File: config.mk
export PLATFORM = ihp-sg13g2
export DESIGN_NAME = mux2_rr_arbiter
export DESIGN_NICKNAME = d
export VERILOG_FILES = /design/src/rtl/mux2_rr_arbiter.sv
export SDC_FILE = /design/constraint.sdc
export NUM_CORES = 1
export LEC_CHECK = 0
export BUFFER_PORTS_ARGS = -buffer_cell sg13g2_buf_2
export CAP_MARGIN = 20
export CORE_AREA = 20 20 83 86
export DETAILED_ROUTE_END_ITERATION = 8
export DIE_AREA = 0 0 103 106
export GPL_ROUTABILITY_DRIVEN = 1
export PLACE_DENSITY = 0.66
export SLEW_MARGIN = 20
export SYNTH_ARGS = -nofsm -noshare
export SYNTH_HDL_FRONTEND = slang
export SYNTH_SLANG_ARGS = --single-unit
File: constraint.sdc
create_clock -name clk -period 1.11 [get_ports clk]
set_input_delay 0.1665 -clock clk [delete_from_list [all_inputs] [get_ports clk]]
set_output_delay 0.1665 -clock clk [all_outputs]
set_load 0.03 [all_outputs]
File: src/rtl/mux2_rr_arbiter.sv
// rtl/mux2_rr_arbiter.sv - round-robin burst arbiter driving the select of a shared 2:1 data mux
// Optional build macro MUX_ARB_FIXED_PRI_EN: requester 0 always wins contention.
module mux2_rr_arbiter #(
    parameter int WIDTH     = 8,
    parameter int MAX_BURST = 4
) (
    input  logic             clk,
    input  logic             rst_n,
    input  logic [1:0]       req,
    input  logic [WIDTH-1:0] din0,
    input  logic [WIDTH-1:0] din1,
    output logic [1:0]       gnt,
    output logic             sel,
    output logic             out_valid,
    output logic [WIDTH-1:0] out_data,
    input  logic             out_ready,
    output logic             busy
);
    typedef enum logic [1:0] {
        S_IDLE   = 2'd0,
        S_GRANT0 = 2'd1,
        S_GRANT1 = 2'd2
    } state_t;

    localparam logic [7:0] LAST_BEAT = 8'(MAX_BURST - 1);

    state_t     r_state, w_state_nxt;
    logic       r_ptr, w_ptr_nxt;
    logic       r_sel, w_sel_nxt;
    logic [7:0] r_cnt, w_cnt_nxt;
    logic [1:0] r_gnt, w_gnt_nxt;

    logic       w_own, w_cur, w_xfer, w_limit, w_release, w_tie;
    logic [1:0] w_cand, w_pick;

    // Returns {valid, index}; tie is the index chosen when both request.
    function automatic logic [1:0] f_pick(input logic [1:0] r, input logic tie);
        case (r)
            2'b01:   f_pick = 2'b10;
            2'b10:   f_pick = 2'b11;
            2'b11:   f_pick = {1'b1, tie};
            default: f_pick = 2'b00;
        endcase
    endfunction

`ifdef MUX_ARB_FIXED_PRI_EN
    assign w_tie = 1'b0;
`else
    assign w_tie = ~r_ptr;
`endif

    assign w_own     = (r_state != S_IDLE);
    assign w_cur     = (r_state == S_GRANT1);
    assign w_xfer    = w_own && req[w_cur] && out_ready;
    assign w_limit   = w_xfer && (r_cnt == LAST_BEAT);
    assign w_release = w_own && (!req[w_cur] || w_limit);

    // Below the limit the owner is masked out; at the limit it stays eligible
    // so a lone requester is regranted without a gap.
    always_comb begin
        w_cand = req;
        if (w_own && !w_limit) begin
            w_cand[w_cur] = 1'b0;
        end
    end

    assign w_pick = f_pick(w_cand, w_tie);

    always_comb begin
        w_state_nxt = r_state;
        w_ptr_nxt   = r_ptr;
        w_sel_nxt   = r_sel;
        w_cnt_nxt   = r_cnt;
        if (!w_own || w_release) begin
            w_cnt_nxt = 8'd0;
            if (w_pick[1]) begin
                w_state_nxt = w_pick[0] ? S_GRANT1 : S_GRANT0;
                w_sel_nxt   = w_pick[0];
                w_ptr_nxt   = w_pick[0];
            end else begin
                w_state_nxt = S_IDLE;
            end
        end else if (w_xfer) begin
            w_cnt_nxt = r_cnt + 8'd1;
        end
    end

    always_comb begin
        w_gnt_nxt = 2'b00;
        case (w_state_nxt)
            S_GRANT0: w_gnt_nxt = 2'b01;
            S_GRANT1: w_gnt_nxt = 2'b10;
            default:  w_gnt_nxt = 2'b00;
        endcase
    end

    always_ff @(posedge clk) begin
        if (!rst_n) begin
            r_state <= S_IDLE;
            r_ptr   <= 1'b1;
            r_sel   <= 1'b0;
            r_cnt   <= 8'd0;
            r_gnt   <= 2'b00;
        end else begin
            r_state <= w_state_nxt;
            r_ptr   <= w_ptr_nxt;
            r_sel   <= w_sel_nxt;
            r_cnt   <= w_cnt_nxt;
            r_gnt   <= w_gnt_nxt;
        end
    end

    assign gnt       = r_gnt;
    assign sel       = r_sel;
    assign busy      = w_own;
    assign out_valid = w_own && req[r_sel];
    assign out_data  = r_sel ? din1 : din0;
endmodule

==> results_dict.tcl, run 1 <==
set metrics [dict create \
    maximum_fanout_along_the_worst_path 5 \
    initial_core_util_pct 41.54 \
    timing.setup.critical_path_class "flip-flop to flip-flop" \
    detail_route.wirelength_um 3221 \
    grt_pass1_wl_um 4996 \
    r2r_cells 6 \
    core_area_mm2 0.003774 \
    hp-start "rst_n" \
    dp.final_hpwl_um 2692 \
    worstReg2RegStart "r_state[0]" \
    status "finished, final reports clean" \
    place_ws_ns -0.001365 \
    drcViolationCount 0 \
    grt_start_max_net_pins 9 \
    mostFrequentLayoutCell "buf_2" \
    mappedNetlistArea_mm2 0.001568 \
    number_of_synthesized_register_bits 14 \
    clk_pin_slew_worst_paths_ns 0.08 \
    wl_metal4_um 65 \
    fin_setup_tns_ns 0 \
    drv_slew 0 \
    min_delay_path_depth 3 \
    worst_ir_drop_vdd_mv 2.761 \
    ctsHtreeMaxLevel 1 \
    fp.dieArea_mm2 0.01092 \
    worst_case_hold_path_end_point "r_state[1]" \
    floorplan.rows 16 \
    die_width_um 103 \
    gp_routability_congestion 0.4689 \
    n_tap_cell 0 \
    power_leakage_nw 114.5 \
    placement.io_buffers 33 \
    grt_pass1_vias 809 \
    timing.final.hold_violations 0 \
    root_buffer "buf_2" \
    diodes 0 \
    via_count 789 \
    number_of_cts_inserted_buffers 3 \
    cts_tree "built" \
    synthesis.instances 99 \
    cp.required_ns 1.18 \
    area_delta_synth_final_pct 31.13 \
    gr-total-overflow 0 \
    yosysUniqueCellTypes 27 \
    cp-end-kind "flip-flop" \
    antenna_found_initial 0 \
    finalNetCount 179 \
    worst_clock_skew_ns 0.001908 \
    clk_latency_ns 0.18 \
    cp_data_arrival_time_ns 1.13 \
    die_h_um 106 \
    wl_metal3_um 1039 \
    cts.sink_count 14 \
    ff2ff_setup_slack_ns 0.04 \
    io_pins 34 \
    detailedRoute.firstPassIterationCount 4 \
    grt_util_all_layers_pct 4.239 \
    finalWorstPathRequiredPeriod_ns 1.069 \
    yosysSeqAreaShare_pct 43.75 \
    final.setup.worst_slack_ns 0.04107 \
    final_layout_size_suffix_gt1_share_pct 28.85 \
    tightest_pin_transition_ns 0.1697 \
    setup_viol 0 \
    routedLengthmetal2_um 2116 \
    ant_nets_after_route 0 \
    cts.path.max_buffers 2 \
    holdCritPathClass "primary input to flip-flop" \
    yosys_warnings 1 \
    detail_routed_via_count_per_cell 5.058 \
    routed_wire_length_per_instance_um 20.65 \
    regToRegEndpoint "r_cnt[5]" \
    drt_iter0_drcs 81 \
    relSlewSlack_pct 93.23 \
    timing.critical_path.from_type "flip-flop" \
    power-per-cell-area_mw_per_mm2 508.5 \
    mostFrequentLayoutCells "buf_2, tiehi, dfrbpq_1" \
    final.fill_count 230 \
    min_period_over_period_pct 96.30 \
    highest_clock_rate_mhz 935.5 \
    syn-mean-instance-area_um2 15.83 \
    cap_violations 0 \
    pins_over_their_fanout_limit 0 \
]
-- area by class of cell --
| cell class | instances | area, um2 | share of cell area, % |
|---|---|---|---|
| inverter | 4 | 21.77 | 1.059 |
| clock buffer | 3 | 27.22 | 1.324 |
| timing repair buffer | 43 | 381.0 | 18.53 |
| tie | 14 | 101.6 | 4.943 |
| multi-input combinational | 78 | 836.4 | 40.69 |
| sequential | 14 | 687.7 | 33.45 |
-- through the flow --
step                utilization [%]  area, um2  total power [mW]  instances  hold slack (ns)
floorplan                         -       1662            0.8254        112           0.2601
global route                  54.47       2056             1.084        156           0.1965
detailed placement            52.74       1990            0.8992        149           0.3232
global placement              52.74       1990            0.8969        149           0.3225
finish                        54.47       2056             1.045        156           0.1942
CTS                           53.51       2019             1.049        152           0.1945
-- Yosys cell counts --
cell type   n  area [um2]
a21oi_1     6       54.43
a21oi_2     1       14.52
a22oi_1     2       21.70
and2_1      4       36.29
and2_2      1       10.89
and3_1      2       25.40
buf_1       1       7.258
buf_2       1       9.072
dfrbpq_1   14       685.8
inv_1       4       21.77
mux2_1      9       163.3
nand2_1     9       65.32
nand2_2     1       10.89
nand2b_1    3       27.22
nand3_1     8       72.58
nand3b_1    1       12.70
nand4_1     3       32.66
nor2_1      9       65.32
nor2_2      2       21.77
nor2b_1     1       9.072
nor3_1      2       18.14
nor4_1      1       10.89
o21ai_1     4       36.29
or2_2       1       10.89
tiehi       1       7.258
xnor2_1     1       14.52
xor2_1      7       101.6
-- timing repair --
action                     in CTS  in global routing
setup endpoints to repair       4                  4
hold buffers                    0                  0
resized for setup               1                  0
setup buffers                   0                  4
pin swaps                       0                  1
-- critical path, stage by stage (launching register included) --
cell	delay (ns)
dfrbpq_1	0.21
nand3b_1	0.16
a21oi_2	0.12
buf_1	0.11
nand4_1	0.16
xor2_1	0.14
nor2_2	0.05
-- metal layers --
layer   up-vias  global-route usage, %  share of wire (%)
Metal3       16                  5.332                 32
Metal2      321                  12.78                 66
Metal5        -                      0                  0
Metal4        0                      0                2.0
Metal1      452                      -                  -
-- how the worst max path moves through the flow --
stage	depth (start not counted)	slack (ns)	endpoint	from
floorplan	3	0.12	out_valid	sel
global placement	7	0.05	r_cnt[4]	req[1]
detailed placement	7	-0.001	r_cnt[4]	req[0]
CTS	6	0.02	r_cnt[4]	r_state[0]
global route	6	-0.005	r_cnt[5]	r_state[0]
finish	6	0.04	r_cnt[5]	r_state[0]
-- cells by family (layout without fill, tap and decap cells) --
kind of cell    count (synthesis)  count (layout)  synth area share [%]
mux                             9               9                 10.42
compound gates                 13              13                 8.097
xor+xnor                        8               8                 7.408
simple gates                   48              48                 27.43
other cells                     1              14                0.4630
flops                          14              14                 43.75
buf+inv                         6              50                 2.431
-- registers in the layout, summed over array words and instances, names as in the netlist --
| signal | cells |
|---|---|
| gnt | 2 |
| r_state | 2 |
| sel | 1 |
| r_ptr | 1 |
| r_cnt | 8 |
-- power breakdown --
group / switching [mW] / internal (mW) / total (mW)
logic: 0.100 / 0.0862 / 0.187
registers: 0.0105 / 0.690 / 0.701
clock network: 0.103 / 0.0547 / 0.158
Power figures use the tool's default switching activity.
==> inputs of run 2 (changes only) <==
--- a/config.mk
+++ b/config.mk
@@ -5,6 +5,7 @@
 export SDC_FILE = /design/constraint.sdc
 export NUM_CORES = 1
 export LEC_CHECK = 0
+export ABC_AREA = 1
 export BUFFER_PORTS_ARGS = -buffer_cell sg13g2_buf_2
 export CAP_MARGIN = 20
 export CORE_AREA = 20 20 83 86
==> run 2 against run 1 <==
Net effect: the run now ends with setup timing unresolved; global-route usage is essentially flat; worst setup slack lost 0.048 ns; clock power shrank 4%; highest routed layer unchanged; largest power group unchanged.
==> results_dict.tcl, run 2 <==
set metrics [dict create \
    holdCritPathClass "primary input to flip-flop" \
    reg_with_most_ffs "r_cnt" \
    power-per-cell-area_mw_per_mm2 498.1 \
    yosys_warnings 1 \
    final.fill_count 218 \
    tightest_pin_transition_ns 0.1338 \
    antenna_found_initial 0 \
    root_buffer "buf_2" \
    gr-total-overflow 0 \
    diodes 0 \
    largest_reg_flops 8 \
    grt_pass1_vias 915 \
    timing.final.hold_violations 0 \
    die_h_um 106 \
    die_width_um 103 \
    drcViolationCount 0 \
    ctsHtreeMaxLevel 1 \
    core_area_mm2 0.003774 \
    drv_slew 0 \
    floorplan.rows 16 \
    post-synth-top-area-cell "dfrbpq_1" \
    dp.final_hpwl_um 2704 \
    switching_power_mw 0.2582 \
    timing.setup.critical_path_class "flip-flop to flip-flop" \
    cts.path.max_buffers 2 \
    cp-end-kind "flip-flop" \
    ff2ff_setup_slack_ns -0.007 \
    detailedRoute.firstPassIterationCount 4 \
    grt_start_max_net_pins 9 \
    area_delta_synth_final_pct 44.44 \
    cap_violations 0 \
    ys_top_cells_by_count "nand2_1, nor2_1, dfrbpq_1, inv_1" \
    grt_util_all_layers_pct 4.210 \
    worst_case_hold_path_end_point "gnt[1]" \
    n_tap_cell 0 \
    r2r_cells 10 \
    mostFrequentLayoutCell "buf_2" \
    detail_route.wirelength_um 3165 \
    seq_power_share_pct 62.6 \
    setup_repair_after_global_routing_missed_its_margin "yes" \
    cts_tree "built" \
    worstReg2RegStart "r_state[0]" \
    number_of_synthesized_register_bits 14 \
    failing_checks "setup timing" \
    number_of_cts_inserted_buffers 3 \
    finalNetCount 207 \
    min_period_over_period_pct 100.7 \
    via_count 851 \
    swShare_pct 22.66 \
    clk_latency_ns 0.17 \
    fp.dieArea_mm2 0.01092 \
    cts-hold-fix-buffers 0 \
    multi_input_area_um2 867.3 \
    maximum_fanout_along_the_worst_path 3 \
    cp.required_ns 1.18 \
    detail_routed_via_count_per_cell 4.625 \
    ys_top_cells_by_area "dfrbpq_1, mux2_1, nand2_1" \
    finish.cell_count_without_fillers 184 \
    gp_routability_congestion 0.6048 \
    io_pins 34 \
    comb_power_share_pct 24.0 \
    mostFrequentLayoutCells "buf_2, buf_1, nand2_1, tiehi" \
    status "finished, violations left" \
    hp-start "rst_n" \
    placement.io_buffers 33 \
    synth_flop_cell "dfrbpq_1" \
    syn-mean-instance-area_um2 14.40 \
    timing.critical_path.from_type "flip-flop" \
    min_delay_path_depth 3 \
    drt_iter0_drcs 23 \
    power_leakage_nw 103.6 \
    final_layout_size_suffix_gt1_share_pct 43.48 \
    finalWorstPathRequiredPeriod_ns 1.117 \
    worst_ir_drop_vdd_mv 5.514 \
    place_inst 180 \
    clk_pin_slew_worst_paths_ns 0.08 \
    initial_core_util_pct 41.97 \
    intPower_mw 0.8813 \
    regToRegEndpoint "r_cnt[6]" \
    final.setup.worst_slack_ns -0.007266 \
    pins_over_their_fanout_limit 0 \
    worst_clock_skew_ns 0.003385 \
    synth_most_common_cell "nand2_1" \
    yosysUniqueCellTypes 23 \
    area.sequential_um2 693.1 \
    ant_nets_after_route 0 \
    place_ws_ns -0.04916 \
    mappedNetlistArea_mm2 0.001584 \
    grt_pass1_wl_um 5162 \
    cp_data_arrival_time_ns 1.19 \
    relSlewSlack_pct 94.66 \
    setup_viol 2 \
    cts.sink_count 14 \
    routed_wire_length_per_instance_um 17.20 \
    synthesis.instances 110 \
    power.share.clock_pct 13.3 \
    synth_top_area_share_pct 43.30 \
    highest_clock_rate_mhz 895.0 \
    yosysSeqAreaShare_pct 43.30 \
]
[run 2: cell types whose count changed after synthesis, moves of 4 or more]
cell     change
nand2_1     +10
inv_1        +9
nor2_1       +7
xor2_1       -7
nand3_1      -6
nor3_1       +6
nand2_2      +5
nor2b_2      +4
o21ai_1      -4
[run 2: metal layers]
metal	vias up	wire (um)	share of wire (%)	GRT usage, %
Metal4	0	45	1.4	0
Metal5	-	0	0	0
Metal3	8	1560	49	7.505
Metal2	348	1559	49	9.609
Metal1	495	-	-	-
[run 2: cell type report]
class	instances	area share, %
clock buffer	3	1.190
inverter	15	4.044
multi-input combinational	79	37.91
sequential	14	30.29
tie	14	4.441
timing repair buffer	59	22.13
[run 2: logic make-up (layout without fill, tap and decap cells)]
family | after synthesis | count (layout) | share of synthesized area [%]
compound gates | 5 | 5 | 3.551
xor+xnor | 1 | 1 | 0.9164
buf+inv | 16 | 77 | 6.071
flops | 14 | 14 | 43.30
mux | 8 | 8 | 9.164
other cells | 1 | 14 | 0.4582
simple gates | 65 | 65 | 36.54
[run 2: power groups by stage]
stage | sequential (mW) | clock (mW) | combinational [mW]
detailed placement | 0.727 | 0 | 0.255
finish | 0.714 | 0.152 | 0.274
floorplan | 0.737 | 0 | 0.146
CTS | 0.713 | 0.159 | 0.263
global route | 0.712 | 0.178 | 0.295
global placement | 0.727 | 0 | 0.253
[run 2: worst max path at each step]
stage | start | endpoint | cells after the start
finish | r_state[0] | r_cnt[6] | 10
global route | r_cnt[2] | r_ptr | 14
CTS | r_state[0] | r_ptr | 12
detailed placement | req[1] | gnt[0] | 12
global placement | req[1] | gnt[0] | 12
floorplan | r_state[0] | r_cnt[6] | 10
[run 2: stage by stage]
stage | total power, mW | hold slack, ns | setup TNS [ns] | util [%] | instance area (um2)
2_1_floorplan | 0.8830 | 0.2533 | 0 | - | 1678
3_3_place_gp | 0.9803 | 0.3231 | -0.02543 | 57.12 | 2156
3_5_place_dp | 0.9822 | 0.3195 | -0.07953 | 57.12 | 2156
4_1_cts | 1.135 | 0.1718 | -0.0006822 | 58.70 | 2215
5_1_grt | 1.186 | 0.1668 | -0.6380 | 60.62 | 2288
6_report | 1.140 | 0.1712 | -0.01183 | 60.62 | 2288
[run 2: repair_timing]
action                                  CTS  global route
pin swaps                                 5            10
gates resized for setup                   9            17
endpoints found under the setup margin    4            16
setup buffers                             1             1
[run 2: critical path: stages (launching register included)]
cell      delay [ns]
dfrbpq_2        0.22
inv_4           0.03
nand3_1         0.12
nand2_2         0.07
nand2_2         0.08
nor3_2          0.09
and2_2          0.13
nand2_2         0.06
nor2b_2         0.08
and2_1          0.11
nor3_2          0.03
